File: src/rtl/mem_arbiter.sv
// Two-requester memory arbiter: a fetch port and a data port share one memory port,
// with fixed data priority and a single transaction in flight at a time.
`ifndef ADDR_W
`define ADDR_W 32
`endif
`ifndef WORD_W
`define WORD_W 32
`endif

module mem_arbiter #(
    parameter int ADDR_W = `ADDR_W,
    parameter int WORD_W = `WORD_W
) (
    input  logic              clk,
    input  logic              clr,
    // fetch requester
    input  logic              i_if_req_valid,
    input  logic [ADDR_W-1:0] i_if_req_addr,
    output logic              o_if_req_ready,
    output logic              o_if_rsp_valid,
    output logic [WORD_W-1:0] o_if_rsp_data,
    // data requester
    input  logic              i_d_req_valid,
    input  logic [ADDR_W-1:0] i_d_req_addr,
    input  logic [WORD_W-1:0] i_d_req_wr_data,
    input  logic              i_d_req_wr_en,
    input  logic [1:0]        i_d_req_count,
    output logic              o_d_req_ready,
    output logic              o_d_rsp_valid,
    output logic [WORD_W-1:0] o_d_rsp_data,
    // memory side
    output logic              o_mem_valid,
    output logic [ADDR_W-1:0] o_mem_addr,
    output logic [WORD_W-1:0] o_mem_wr_data,
    output logic              o_mem_wr_en,
    output logic [1:0]        o_mem_count,
    input  logic              i_mem_ready,
    input  logic              i_mem_rsp_valid,
    input  logic [WORD_W-1:0] i_mem_rsp_data,
    output logic              o_stall
);

    // MEM_COUNT encoding: 0 = byte, 1 = half word, 2 = word.
    localparam logic [1:0] MEM_COUNT_WORD = 2'd2;

    typedef enum logic [1:0] {
        IDLE = 2'd0,
        REQ  = 2'd1,
        RSP  = 2'd2
    } state_t;

    state_t state;
    state_t state_next;

    logic              owner_d;
    logic              d_pending;
    logic [ADDR_W-1:0] lat_addr;
    logic [WORD_W-1:0] lat_wr_data;
    logic              lat_wr_en;
    logic [1:0]        lat_count;

    logic grant_d;
    logic grant_if;
    logic rsp_done;

    assign grant_d  = (state == IDLE) && i_d_req_valid;
    assign grant_if = (state == IDLE) && !i_d_req_valid && i_if_req_valid;
    assign rsp_done = (state == RSP) && i_mem_rsp_valid;

    always_ff @(posedge clk) begin
        if (clr) begin
            state <= IDLE;
        end else begin
            state <= state_next;
        end
    end

    always_comb begin
        state_next = state;
        case (state)
            IDLE:    if (grant_d || grant_if) state_next = REQ;
            REQ:     if (i_mem_ready)         state_next = RSP;
            RSP:     if (i_mem_rsp_valid)     state_next = IDLE;
            default:                          state_next = IDLE;
        endcase
    end

    always_comb begin
        o_if_req_ready = grant_if;
        o_d_req_ready  = grant_d;
        o_mem_valid    = (state == REQ);
        o_stall        = (i_d_req_valid && !o_d_req_ready) || d_pending;
    end

    assign o_mem_addr    = lat_addr;
    assign o_mem_wr_data = lat_wr_data;
    assign o_mem_wr_en   = lat_wr_en;
    assign o_mem_count   = lat_count;

    // Request latch, ownership and response capture; the rsp_valid pulses are
    // one-cycle strobes while the rsp_data registers hold until the next response.
    always_ff @(posedge clk) begin
        if (clr) begin
            owner_d        <= 1'b0;
            d_pending      <= 1'b0;
            lat_addr       <= '0;
            lat_wr_data    <= '0;
            lat_wr_en      <= 1'b0;
            lat_count      <= 2'd0;
            o_if_rsp_valid <= 1'b0;
            o_d_rsp_valid  <= 1'b0;
            o_if_rsp_data  <= '0;
            o_d_rsp_data   <= '0;
        end else begin
            o_if_rsp_valid <= 1'b0;
            o_d_rsp_valid  <= 1'b0;
            if (rsp_done) begin
                if (owner_d) begin
                    o_d_rsp_valid <= 1'b1;
                    o_d_rsp_data  <= i_mem_rsp_data;
                    d_pending     <= 1'b0;
                end else begin
                    o_if_rsp_valid <= 1'b1;
                    o_if_rsp_data  <= i_mem_rsp_data;
                end
            end
            if (grant_d) begin
                owner_d     <= 1'b1;
                d_pending   <= 1'b1;
                lat_addr    <= i_d_req_addr;
                lat_wr_data <= i_d_req_wr_data;
                lat_wr_en   <= i_d_req_wr_en;
                lat_count   <= i_d_req_count;
            end else if (grant_if) begin
                owner_d     <= 1'b0;
                lat_addr    <= i_if_req_addr;
                lat_wr_data <= '0;
                lat_wr_en   <= 1'b0;
                lat_count   <= MEM_COUNT_WORD;
            end
        end
    end

endmodule
File: config.mk
export PLATFORM = asap7
export DESIGN_NAME = mem_arbiter
export DESIGN_NICKNAME = d
export VERILOG_FILES = /design/src/rtl/mem_arbiter.sv
export SDC_FILE = /design/constraint.sdc
export NUM_CORES = 1
export LEC_CHECK = 0
export CAP_MARGIN = 20
export CORE_ASPECT_RATIO = 1.4
export CORE_UTILIZATION = 30
export CORNER = WC
export CTS_CLUSTER_SIZE = 20
export DETAILED_ROUTE_END_ITERATION = 8
export DONT_BUFFER_PORTS = 1
export GPL_TIMING_DRIVEN = 0
export PLACE_DENSITY_LB_ADDON = 0.08
export SYNTH_ARGS = -nofsm -noshare
export SYNTH_HDL_FRONTEND = slang
export SYNTH_SLANG_ARGS = --single-unit
File: constraint.sdc
# times in ps, capacitances in fF
create_clock -name clk -period 600 [get_ports clk]
set_clock_uncertainty 15 [all_clocks]
set_input_delay 90 -clock clk [delete_from_list [all_inputs] [get_ports clk]]
set_output_delay 90 -clock clk [all_outputs]
set_load 0.5 [all_outputs]
== Word level (Yosys, flattened, before mapping) ==
Index checks and enable logic that the tools add are counted.

* Logic and storage cells: 54
* Register bits: 137
* Bits of input ports: 137

* Bitwise operators: 2
* Eq/ne operators: 5
* Muxes and demuxes: 18
* Reduce and logical (&&, ||, !) cells: 18

{| class="wikitable"
|+ Operator list
! operator !! number
|-
| $mux W32 || 4
|-
| $mux W2 || 5
|-
| $mux W1 || 8
|-
| $pmux W2 S3 || 1
|-
| $reduce_and A2 Y1 || 3
|-
| $reduce_bool A2 Y1 || 3
|-
| $logic_and A1 B1 Y1 || 5
|-
| $ne A2 B1 Y1 const B || 2
|-
| $reduce_and A3 Y1 || 1
|-
| $eq A2 B1 Y1 const B || 1
|-
| $eq A2 B2 Y1 const B || 1
|-
| $logic_not A1 Y1 || 2
|-
| $logic_not A2 Y1 || 1
|-
| $logic_or A1 B1 Y1 || 2
|-
| $ne A2 B2 Y1 const B || 1
|-
| $not A1 Y1 || 2
|-
| $reduce_or A2 Y1 || 1
|}

== Logic depth before layout (Yosys ltp) ==
Gate-level depths: netlist (run 1).

* Word-level depth: 6
* Depth in mapped cells: 6
* Gate-level depth less buffers: 4

== Worst setup path before layout (run 1) ==
OpenSTA, ideal clock, no wires.

* Path kind: register -> register
* Start point: register state[1]
* End point: register o_d_rsp_data[23]
* Setup time: 27.6 ps
* Period minus slack after synthesis: 362.0 ps
* Slack: 238.0 ps
* Arrival: 319.5 ps
* Stages on the path, launching flop included: 6
* Required time: 557.4 ps
* Cell sequence: DFFHQNx1 -> INVx1 -> AND4x1 -> BUFx2 -> OA211x2 -> BUFx2

* Longest elaborated chain between the ends: 3

{| class="wikitable"
|+ Ends and longest elaborated chain
! what !! line !! text
|-
| start, declared || 52 || <nowiki>state_t state;</nowiki>
|-
| start signal, assigned || 74 || <nowiki>state <= state_next;</nowiki>
|-
| $eq A2 B2 Y1 || 68 || <nowiki>assign rsp_done = (state == RSP) && i_mem_rsp_valid;</nowiki>
|-
| $logic_and A1 B1 Y1 || 68 ||
|-
| $reduce_and A2 Y1 (no source line) || n/a ||
|-
| end signal, assigned || 120 || <nowiki>o_d_rsp_data <= i_mem_rsp_data;</nowiki>
|-
| end, declared || 30 || <nowiki>output logic [WORD_W-1:0] o_d_rsp_data,</nowiki>
|}

Every way passes these cells.
A chain may end at the register's enable or synchronous reset.

== Worst setup path after layout (run 1) ==
* Start point: register state[0]
* End point: output o_if_req_ready

* Longest elaborated chain between the ends: 3

{| class="wikitable"
|+ Ends and longest elaborated chain
! what !! line !! text
|-
| $logic_not A2 Y1 || 67 || <nowiki>assign grant_if = (state == IDLE) && !i_d_req_valid && i_if_req_valid;</nowiki>
|-
| $logic_and A1 B1 Y1 (2 in a row) || 67 ||
|-
| end, declared || 19 || <nowiki>output logic o_if_req_ready,</nowiki>
|}

Every way passes these cells.

==> impl_results.md, run 1 <==
- Hold path depth: 3
- TritonRoute pass-1 iters: 4
- Chip width: 17.24 um
- WHS Endpoint: o_if_rsp_data[13]$_SDFFE_PP0P_
- Clock transition at the registers of the reported paths: 24 ps
- Hold Crit Start: i_mem_rsp_data[13]
- Avg Cell Area, Syn: between 0.1 and 0.15 um2
- Global-route wire length before repair: about 4300 um
- Final min period: just under 500 ps
- H-tree Lvls: 4
- CTS tree: built
- Final hold violations: 0
- Synth unique cells: 24
- Crit-path cells: BUFx3 -> AND2x2 -> AND3x1 -> BUFx2
- Worst skew pair latency: roughly 130 ps
- CTS Buf Count: 17
- Final layout net count: between 1000 and 1500
- Via count: about 7600
- R2R cell count: 7
- Pwr dens: approximately 4700 mW/mm2
- Routed WL: approximately 2900 um
- Worst stage delay on the critical path: around 86 ps
- # rows: ~80
- Post-route setup TNS: 0 ps
- WP buf/inv: 2
- CP top delay family: buffers and inverters
- Core ar.: between 300 and 400 um2
- Area growth syn-to-layout: 24.38%
- Top post-synthesis cells by area: DFFHQNx1 (41%), INVx1 (11%), BUFx2 (7.2%)
- Post-synth ARST share: 0
- CTS sink count: 137
- Reg2reg end: o_mem_addr[29]$_SDFFE_PP0P_
- Crit Path Class: flip-flop to output pin
- Cell with the most instances after synthesis: INVx1
- # setup viols final: 0
- WL/cell: roughly 2.5 um
- Arr. time, crit path: between 300 and 400 ps
- Fraction of layout cells with a size suffix above 1: 0.4246
- Leakage power: 1431 nW
- Status: finished, final reports clean
- XOR/XNOR share of the synthesized area: 0
- Achievable Freq: slightly above 2000 MHz
- Fin. max-slew vios: 0
- Synth Warn #: 1
- CTS Buffer Depth: 2
- Crit path from: state[0]$_SDFFE_PP0P_
- Gpl congestion: approximately 0.55
- Worst Max-Slew Pin Slew: between 100 and 150 ps
- Adder-cell share of the synthesized area: 0
- Residual DRC count: 0
- Flop2flop setup slack: 172 ps
- Final hold slack: around 5.4 ps
- I/O pins: between 200 and 300
- Worst Path Required: a little under 500 ps
- Gr usage total: 0.08702
- Root Driver: BUFx4
- Initial DRC count: between 100 and 150
- Port bufs: 0
- Post-detail-place hpwl: roughly 2200 um
- CP Max Fanout: 10
- Post-CTS Setup Inserts: 0
- Diode count: 0
- Cell count along the critical path: 4
- Largest family of logic cells by synthesized area: compound AO/OA/AOI/OAI gates
- Seq/Total Area, Yosys: 0.4095
- # fillers: 1610
- Min-Delay Path Class: input port to flip-flop
- Area of the multi-input gates: between 30 and 40 um2
- Synth area leader: DFFHQNx1
- Worst VDD drop: around 1.7 mV
- Kind of end point of the critical path: output pin
- Post-synthesis compound-gate area fraction: 0.2565
- Slowest cell on crit path: DFFHQNx1
- Largest net degree at the start of global routing: 17
- Source of the worst register-to-register timing path: state[0]$_SDFFE_PP0P_
- Total nets after synthesis: around 930
- Overflow after GRT: 0
- Vias per cell: about 6.6
- Maxcap violations: 0
- Yosys top cell area share: 0.4095
- Register Area: about 40 um2
- Cts repair resizes: 0
- Starting Density: 0.3053
- Simple-gate share of the synthesized area: 0.1507
- Synth Flop Type: DFFHQNx1
- Post-Syn Area: slightly below 100 um2
- Worst setup SP type: flip-flop
- Relative slew slack: 0.6731
- Cell count after synthesis: 790
- Most frequent cells after synthesis: INVx1 (236), DFFHQNx1 (137), BUFx2 (97)
- Vias in the first global route: roughly 7700
- RSZ-0062 raised after global routing: no
- Seq cells post-synth: about 140
- Die H: around 23 um
- Die area: slightly above 400 um2
- Final Power: ~0.00057 W
- Fin crit share: 0.8141
- Antenna violation net count after detailed routing: 0
- Core Util, Final: 0.3797
metal layers:
layer  track usage  up-vias  wire length, um
M1               -     2989                -
M2          0.1698     4033             1035
M3          0.1734      482             1376
M4         0.04691      142              322
M5         0.03667        0              182
M6               0        0                0
M7               0        -                0
report_power, final:
group / total, W / leakage, nW / switching (W) / internal (W)
clock network: 0.000230 / 113 / 0.0000845 / 0.000146
registers: 0.000240 / 362 / 0.00000828 / 0.000232
logic: 0.000102 / 956 / 0.0000545 / 0.0000469
total: 0.000573 / 1430 / 0.000147 / 0.000424
worst max-delay path by stage:
stage,end
floorplan,o_d_rsp_data[23]$_SDFFE_PP0P_
global placement,o_d_rsp_data[26]$_SDFFE_PP0P_
detailed placement,o_d_rsp_data[24]$_SDFFE_PP0P_
CTS,o_if_req_ready
global route,o_if_req_ready
finish,o_if_req_ready
placed cells by master, fill, tap and decap left out, drive strengths merged:
cell	synthesis	layout
OAI22	35	35
AND3	4	4
BUF	102	317
AND4	1	1
INV	237	240
OA21	34	34
NOR2	2	2
DFFHQN	137	137
OR4	1	1
AND2	38	38
AOI211	33	33
AOI221	31	31
AND5	32	32
AOI21	1	1
AO221	1	1
OR3	1	1
OAI21	2	2
NAND2	31	31
OA211	33	33
NAND3	1	1
OR5	32	32
OR2	1	1
flip-flops by register name (all words and copies together), names as in the netlist:
| signal | cells |
|---|---|
| o_d_rsp_data | 32 |
| o_if_rsp_data | 32 |
| o_mem_addr | 32 |
| o_mem_wr_data | 32 |
| o_mem_count | 2 |
| state | 2 |
| d_pending | 1 |
| o_d_rsp_valid | 1 |
| o_if_rsp_valid | 1 |
| o_mem_wr_en | 1 |
| owner_d | 1 |
area by class of cell:
type / instances / area share
buffer: 102 / 0.06188
clock inverter: 3 / 0.001802
timing repair buffer: 187 / 0.1124
clock buffer: 28 / 0.04434
inverter: 237 / 0.08556
tap: 156 / 0.03749
sequential: 137 / 0.3292
multi-input combinational: 314 / 0.3273
cells by family after synthesis:
| logic type | count (synthesis) |
|---|---|
| DFF | 137 |
| buffers and inverters | 339 |
| AOI/OAI and AO/OA | 170 |
| and+or+nand+nor | 144 |
through the flow:
stage               worst slack (ps)  instance area, um2  cells
floorplan                      238.0               97.55    790
global placement               179.2               102.1    946
detailed placement             172.6               102.1    946
CTS                            101.8               120.1   1147
global route                   87.10               121.3   1164
finish                         111.6               121.3   1164
tightest hold or removal path, delay by kind of cell:
family	cells	cell delay [ps]
AND/OR/NAND/NOR	1	31
buffers and inverters	1	5
AO/OA/AOI/OAI	1	16
timing repair:
action	CTS	global route
endpoints found under the hold margin	82	17
setup endpoints to repair	0	0
hold buffers	170	17
Power figures use the tool's default switching activity.
==> inputs of run 2 (changes only) <==
ABC_AREA = 1   (was not set)
clock period = 411 ps   (was 600 ps; I/O delays follow)
==> run 2 against run 1 <==
Die area grew 12%. Non-clock buffer count is 55 higher. Via count up 8.3%. Cell count grew 17%. Worst setup slack got worse by 110 ps. Power up 61%. Final area up 18%. Synthesized cell count is 13% higher. Global-route usage shrank 0.42 points. Clock power grew 73%. Register-to-register slack lost 150 ps.
==> impl_results.md, run 2 <==
- Status: finished, final reports clean
- Crit Path Class: flip-flop to output pin
- Final layout net count: roughly 1300
- Final Power: just over 0.0009 W
- Most common cell after layout, fill and taps aside: BUFx2
- Global-route wire length before repair: roughly 4500 um
- Total nets after synthesis: 1028
- Cell with the most instances after synthesis: INVx1
- CTS Buf Count: 17
- Seq/Total Area, Yosys: 0.3609
- Combinational power share: 0.199
- Most frequent cells after synthesis: INVx1 (204), DFFHQNx1 (137), AOI21x1 (131)
- TritonRoute pass-1 iters: 4
- Worst VDD drop: ~3.4 mV
- Starting Density: 0.3049
- Cell internal pwr: between 0.0006 and 0.0007 W
- Yosys top cell area share: 0.3609
- Pwr dens: 6460 mW/mm2
- Fraction of layout cells with a size suffix above 1: 0.3772
- Final hold slack: 4.002 ps
- Leakage power: between 1500 and 2000 nW
- Worst slack, placed: -17.24 ps
- Maxcap violations: 0
- Vias in the first global route: between 7000 and 8000
- CTS Buffer Depth: 2
- Worst Max-Slew Pin Slew: about 120 ps
- RSZ-0062 raised after global routing: yes
- Post-Syn Area: around 110 um2
- Root Driver: BUFx8
- Core ar.: around 360 um2
- Overflow after GRT: 0
- Area growth syn-to-layout: 29.04%
- Diode count: 0
- Fin. max-slew vios: 0
- CTS sink count: about 140
- # setup viols final: 0
- Most frequent cells in the layout: BUFx2 (317), INVx1 (204), DFFHQNx1 (137)
- Chip width: about 18 um
- # rows: 83
- Synth Warn #: 1
- Net Sw Frac: 0.2792
- WL/cell: ~2.3 um
- Gr usage total: 0.08280
- Min-Delay Path Class: input port to flip-flop
- Final hold violations: 0
- Kind of end point of the critical path: output pin
- Antenna violation net count after detailed routing: 0
- Arr. time, crit path: around 330 ps
- Port bufs: 0
- Die H: 24.73 um
- CTS tree: built
- Worst stage delay on the critical path: roughly 73 ps
- Clock transition at the registers of the reported paths: between 15 and 20 ps
- Gpl congestion: ~0.54
- Synth unique cells: 22
- Crit-path cells: BUFx3 -> NAND2x2 -> NOR2x2 -> BUFx6f
- Synth area leader: DFFHQNx1
- Top post-synthesis cells by area: DFFHQNx1 (36%), AOI21x1 (14%), OAI21x1 (10%)
- Initial DRC count: 86
- Fin crit share: 0.9845
- Share of power burned in registers: 0.369
- Post-detail-place hpwl: approximately 2300 um
- H-tree Lvls: 4
- Post-synth ARST share: 0
- Worst setup SP type: flip-flop
- # fillers: ~1900
- Area of the multi-input gates: 56.06 um2
- Synth Flop Type: DFFHQNx1
- Relative slew slack: 0.6402
- Final min period: just over 400 ps
- Worst setup margin: between 6 and 7 ps
- Worst Path Required: 334 ps
- Seq cells post-synth: ~140
- I/O pins: approximately 270
- Slowest cell on crit path: DFFHQNx1
- Core Util, Final: 0.3935
- CP Max Fanout: 5
- Cell count after synthesis: between 800 and 900
- Via count: just over 8000
- Achievable Freq: between 2000 and 2500 MHz
- Worst skew pair latency: around 110 ps
- Die area: roughly 450 um2
- Vias per cell: a little over 6
- Residual DRC count: 0
- Net Switching: approximately 0.00026 W
- Clock power frac: 0.432
- Largest net degree at the start of global routing: 17
- Register Area: roughly 40 um2
- Routed WL: approximately 3100 um
- Avg Cell Area, Syn: 0.1242 um2
==> run 2: timing repair <==
| action | in CTS | in global routing |
|---|---|---|
| gates cloned | 0 | 1 |
| setup endpoints to repair | 113 | 86 |
| gates resized for setup | 16 | 13 |
| pin swaps | 2 | 1 |
| hold endpoints to repair | 134 | 43 |
| hold buffers | 220 | 44 |
| setup buffers | 5 | 2 |
==> run 2: worst max-delay path, delay by kind of cell, from the launching register on <==
kind                   cells  cell delay (ps)
flip-flops                 1               73
buffers and inverters      2               73
AND/OR/NAND/NOR            2               67
==> run 2: kinds of logic (layout without fill, tap and decap cells) <==
logic type | count (synthesis) | count (layout) | synth area share
AOI/OAI and AO/OA | 265 | 265 | 0.2749
buffers and inverters | 279 | 581 | 0.1337
DFF | 137 | 137 | 0.3609
and+or+nand+nor | 210 | 210 | 0.2305
==> run 2: area by class of cell <==
type	instances	area share
Multi-Input combinational cell	475	0.3925
Sequential cell	137	0.2797
Timing Repair Buffer	272	0.1389
Inverter	207	0.06369
Clock buffer	25	0.04430
Buffer	72	0.04410
Tap cell	166	0.03389
Clock inverter	5	0.002960
==> run 2: final timing paths <==
check	cells after the start	start	slack [ps]	endpoint
worst max register to register	7	state[1]$_SDFFE_PP0P_	19	o_mem_addr[9]$_SDFFE_PP0P_
worst min-delay path	5	i_d_req_addr[17]	4	o_mem_addr[17]$_SDFFE_PP0P_
worst max-delay path	4	state[1]$_SDFFE_PP0P_	6	o_d_req_ready
worst min register to register	1	o_mem_count[1]$_SDFFE_PP0P_	65	o_mem_count[1]$_SDFFE_PP0P_
==> run 2: layer usage <==
layer | wire (um) | vias to the layer above | global-route usage
M7 | 0 | - | 0
M6 | 0 | 0 | 0
M5 | 136 | 0 | 0.02824
M4 | 341 | 124 | 0.04907
M3 | 1499 | 424 | 0.1665
M2 | 1120 | 4381 | 0.1619
M1 | - | 3354 | -
==> run 2: power groups by stage <==
stage	Combinational, W	Sequential (W)	Clock (W)
detailed placement	0.000145	0.000350	0
CTS	0.000180	0.000341	0.000406
global route	0.000195	0.000341	0.000418
global placement	0.000145	0.000350	0
floorplan	0.000123	0.000349	0
finish	0.000183	0.000341	0.000399
==> run 2: per-stage QoR <==
step | setup TNS [ps] | cells | area [um2]
after floorplan | 0 | 891 | 110.7
after global placement | -509.6 | 1057 | 115.5
after detailed placement | -566.7 | 1057 | 115.5
after CTS | -3.489 | 1312 | 139.1
after global routing | -30.03 | 1359 | 142.8
final | 0 | 1359 | 142.8
==> inputs of run 3 (changes only) <==
ABC_AREA = not set   (was 1)
GPL_ROUTABILITY_DRIVEN = 0   (was not set)
==> run 3 against run 2 <==
The run now ends with setup timing unresolved. Register-to-register slack lost 7 ps. Worst setup slack lost 16 ps. Cell count shrank 2.6%. Global-route usage grew 0.31 points. Highest routed layer unchanged.
==> impl_results.md, run 3 (synthesized netlist as in run 1, its figures left out) <==
- Source of the worst register-to-register timing path: state[1]$_SDFFE_PP0P_
- Achievable Freq: between 2000 and 2500 MHz
- Final min period: 420.8 ps
- Antenna violation net count after detailed routing: 0
- Fraction of layout cells with a size suffix above 1: 0.5068
- DR WL M4: 288 um
- Share of power burned in registers: 0.410
- DR WL M3: between 1000 and 1500 um
- Initial DRC count: 97
- Port bufs: 0
- Arr. time, crit path: roughly 340 ps
- CTS Buffer Depth: 2
- Maxcap violations: 0
- CTS Buf Count: 17
- WL/cell: roughly 2.3 um
- Pwr dens: 6395 mW/mm2
- Fin crit share: 1.024
- WHS Endpoint: o_mem_addr[0]$_SDFFE_PP0P_
- Post-detail-place hpwl: about 2200 um
- Slowest cell on crit path: DFFHQNx1
- Worst skew pair latency: ~130 ps
- Most frequent cells in the layout: BUFx2 (426), INVx1 (233), DFFHQNx1 (137)
- Final hold violations: 0
- Combinational power share: 0.197
- Global-route wire length before repair: about 4300 um
- Clock transition at the registers of the reported paths: 22 ps
- # setup viols final: 2
- Final hold slack: ~1.9 ps
- Area growth syn-to-layout: 37.17%
- Routed WL: 3010 um
- Worst Max-Slew Pin Slew: approximately 95 ps
- Most common cell after layout, fill and taps aside: BUFx2
- Kind of end point of the critical path: output pin
- Worst Path Required: 334 ps
- Hold Crit Start: i_d_req_valid
- Starting Density: 0.3053
- Flop2flop setup slack: 12 ps
- Relative slew slack: 0.7043
- H-tree Lvls: 4
- Reg2reg end: o_d_rsp_data[9]$_SDFFE_PP0P_
- Vias in the first global route: between 7000 and 8000
- CP top delay family: flip-flops
- Worst VDD drop: roughly 2.9 mV
- Residual DRC count: 0
- # fillers: around 1600
- Post-route setup TNS: -15.84 ps
- Chip width: about 17 um
- Final Power: 0.0008557 W
- # rows: a little under 80
- Cell count along the critical path: 4
- CP Max Fanout: 3
- Hold path depth: 3
- Min-Delay Path Class: input port to flip-flop
- Clock power frac: 0.393
- Fin. max-slew vios: 0
- I/O pins: 274
- Worst slack, placed: -16.43 ps
- Leakage power: 1603 nW
- Largest net degree at the start of global routing: 17
- Failing checks: setup timing
- M2 WL: 1111 um
- Vias per cell: roughly 6.4
- Via count: 8408
- Net Switching: 0.0002214 W
- Net Sw Frac: 0.2588
- Diode count: 0
- Core ar.: around 320 um2
- Worst setup SP type: flip-flop
- Worst setup margin: -9.757 ps
- Gr usage total: 0.08586
- RSZ-0062 raised after global routing: yes
- Cell internal pwr: 0.0006327 W
- Die H: 23.34 um
- Die area: 402.3 um2
- Crit-path cells: BUFx6f -> AND2x4 -> AND3x1 -> BUFx3
- CTS sink count: approximately 140
- Crit Path Class: flip-flop to output pin
- Overflow after GRT: 0
- R2R cell count: 6
- Status: complete, but fails checks
- TritonRoute pass-1 iters: 4
- CTS tree: built
- Worst stage delay on the critical path: between 80 and 90 ps
- Final layout net count: 1293
- Root Driver: BUFx4
- WP buf/inv: 2
-- run 3: changes by cell type in the layout (fill, tap and decap cells not counted), moves of 33 or more --
cell / delta
AOI21x1: -130
BUFx2: +109
NAND3x1: -65
NOR2x1: -34
OA211x2: +33
OAI21x1: -95
OAI22x1: +35
-- run 3: area by class of cell --
cell class	count	area, um2	area share
sequential	137	39.95	0.2985
multi-input combinational	314	39.85	0.2978
timing repair buffer	347	25.47	0.1903
inverter	237	10.45	0.07812
buffer	102	7.946	0.05938
clock buffer	28	5.380	0.04020
tap	156	4.549	0.03399
clock inverter	3	0.2187	0.001634
-- run 3: worst max-delay path by stage --
| stage | startpoint | to |
|---|---|---|
| floorplan | state[1]$_SDFFE_PP0P_ | o_d_rsp_data[23]$_SDFFE_PP0P_ |
| global placement | state[1]$_SDFFE_PP0P_ | o_d_rsp_data[26]$_SDFFE_PP0P_ |
| detailed placement | state[1]$_SDFFE_PP0P_ | o_d_rsp_data[24]$_SDFFE_PP0P_ |
| CTS | state[0]$_SDFFE_PP0P_ | o_if_req_ready |
| global route | state[1]$_SDFFE_PP0P_ | o_if_req_ready |
| finish | state[0]$_SDFFE_PP0P_ | o_if_req_ready |
-- run 3: through the flow --
| stage | instances | utilization | instance area [um2] |
|---|---|---|---|
| final | 1324 | 0.4187 | 133.8 |
| after global routing | 1324 | 0.4187 | 133.8 |
| after CTS | 1187 | 0.3867 | 123.6 |
| after detailed placement | 946 | 0.3195 | 102.1 |
| after global placement | 946 | 0.3195 | 102.1 |
| after floorplan | 790 | - | 97.55 |
-- run 3: routing by layer --
layer	share of wire	track usage
M4	0.096	0.03986
M3	0.49	0.1766
M5	0.047	0.02760
M7	0	0
M6	0	0
M2	0.37	0.1744
-- run 3: worst min-delay path, stage by stage --
cell      delay, ps
BUFx2            26
OAI21x1          41
AOI221x1         27
-- run 3: repair_timing --
item                                    CTS  global route
setup buffers                            11             1
hold buffers                            199           136
hold endpoints to repair                135            72
pin swaps                                 4             3
endpoints found under the setup margin   39           108
gates resized for setup                  20            12
-- run 3: power by group through the flow --
| stage | Sequential (W) | Clock (W) | Combinational [W] |
|---|---|---|---|
| 2_1_floorplan | 0.000359 | 0 | 0.0000982 |
| 3_3_place_gp | 0.000360 | 0 | 0.000117 |
| 3_5_place_dp | 0.000360 | 0 | 0.000118 |
| 4_1_cts | 0.000350 | 0.000343 | 0.000151 |
| 5_1_grt | 0.000351 | 0.000353 | 0.000179 |
| 6_report | 0.000351 | 0.000337 | 0.000169 |
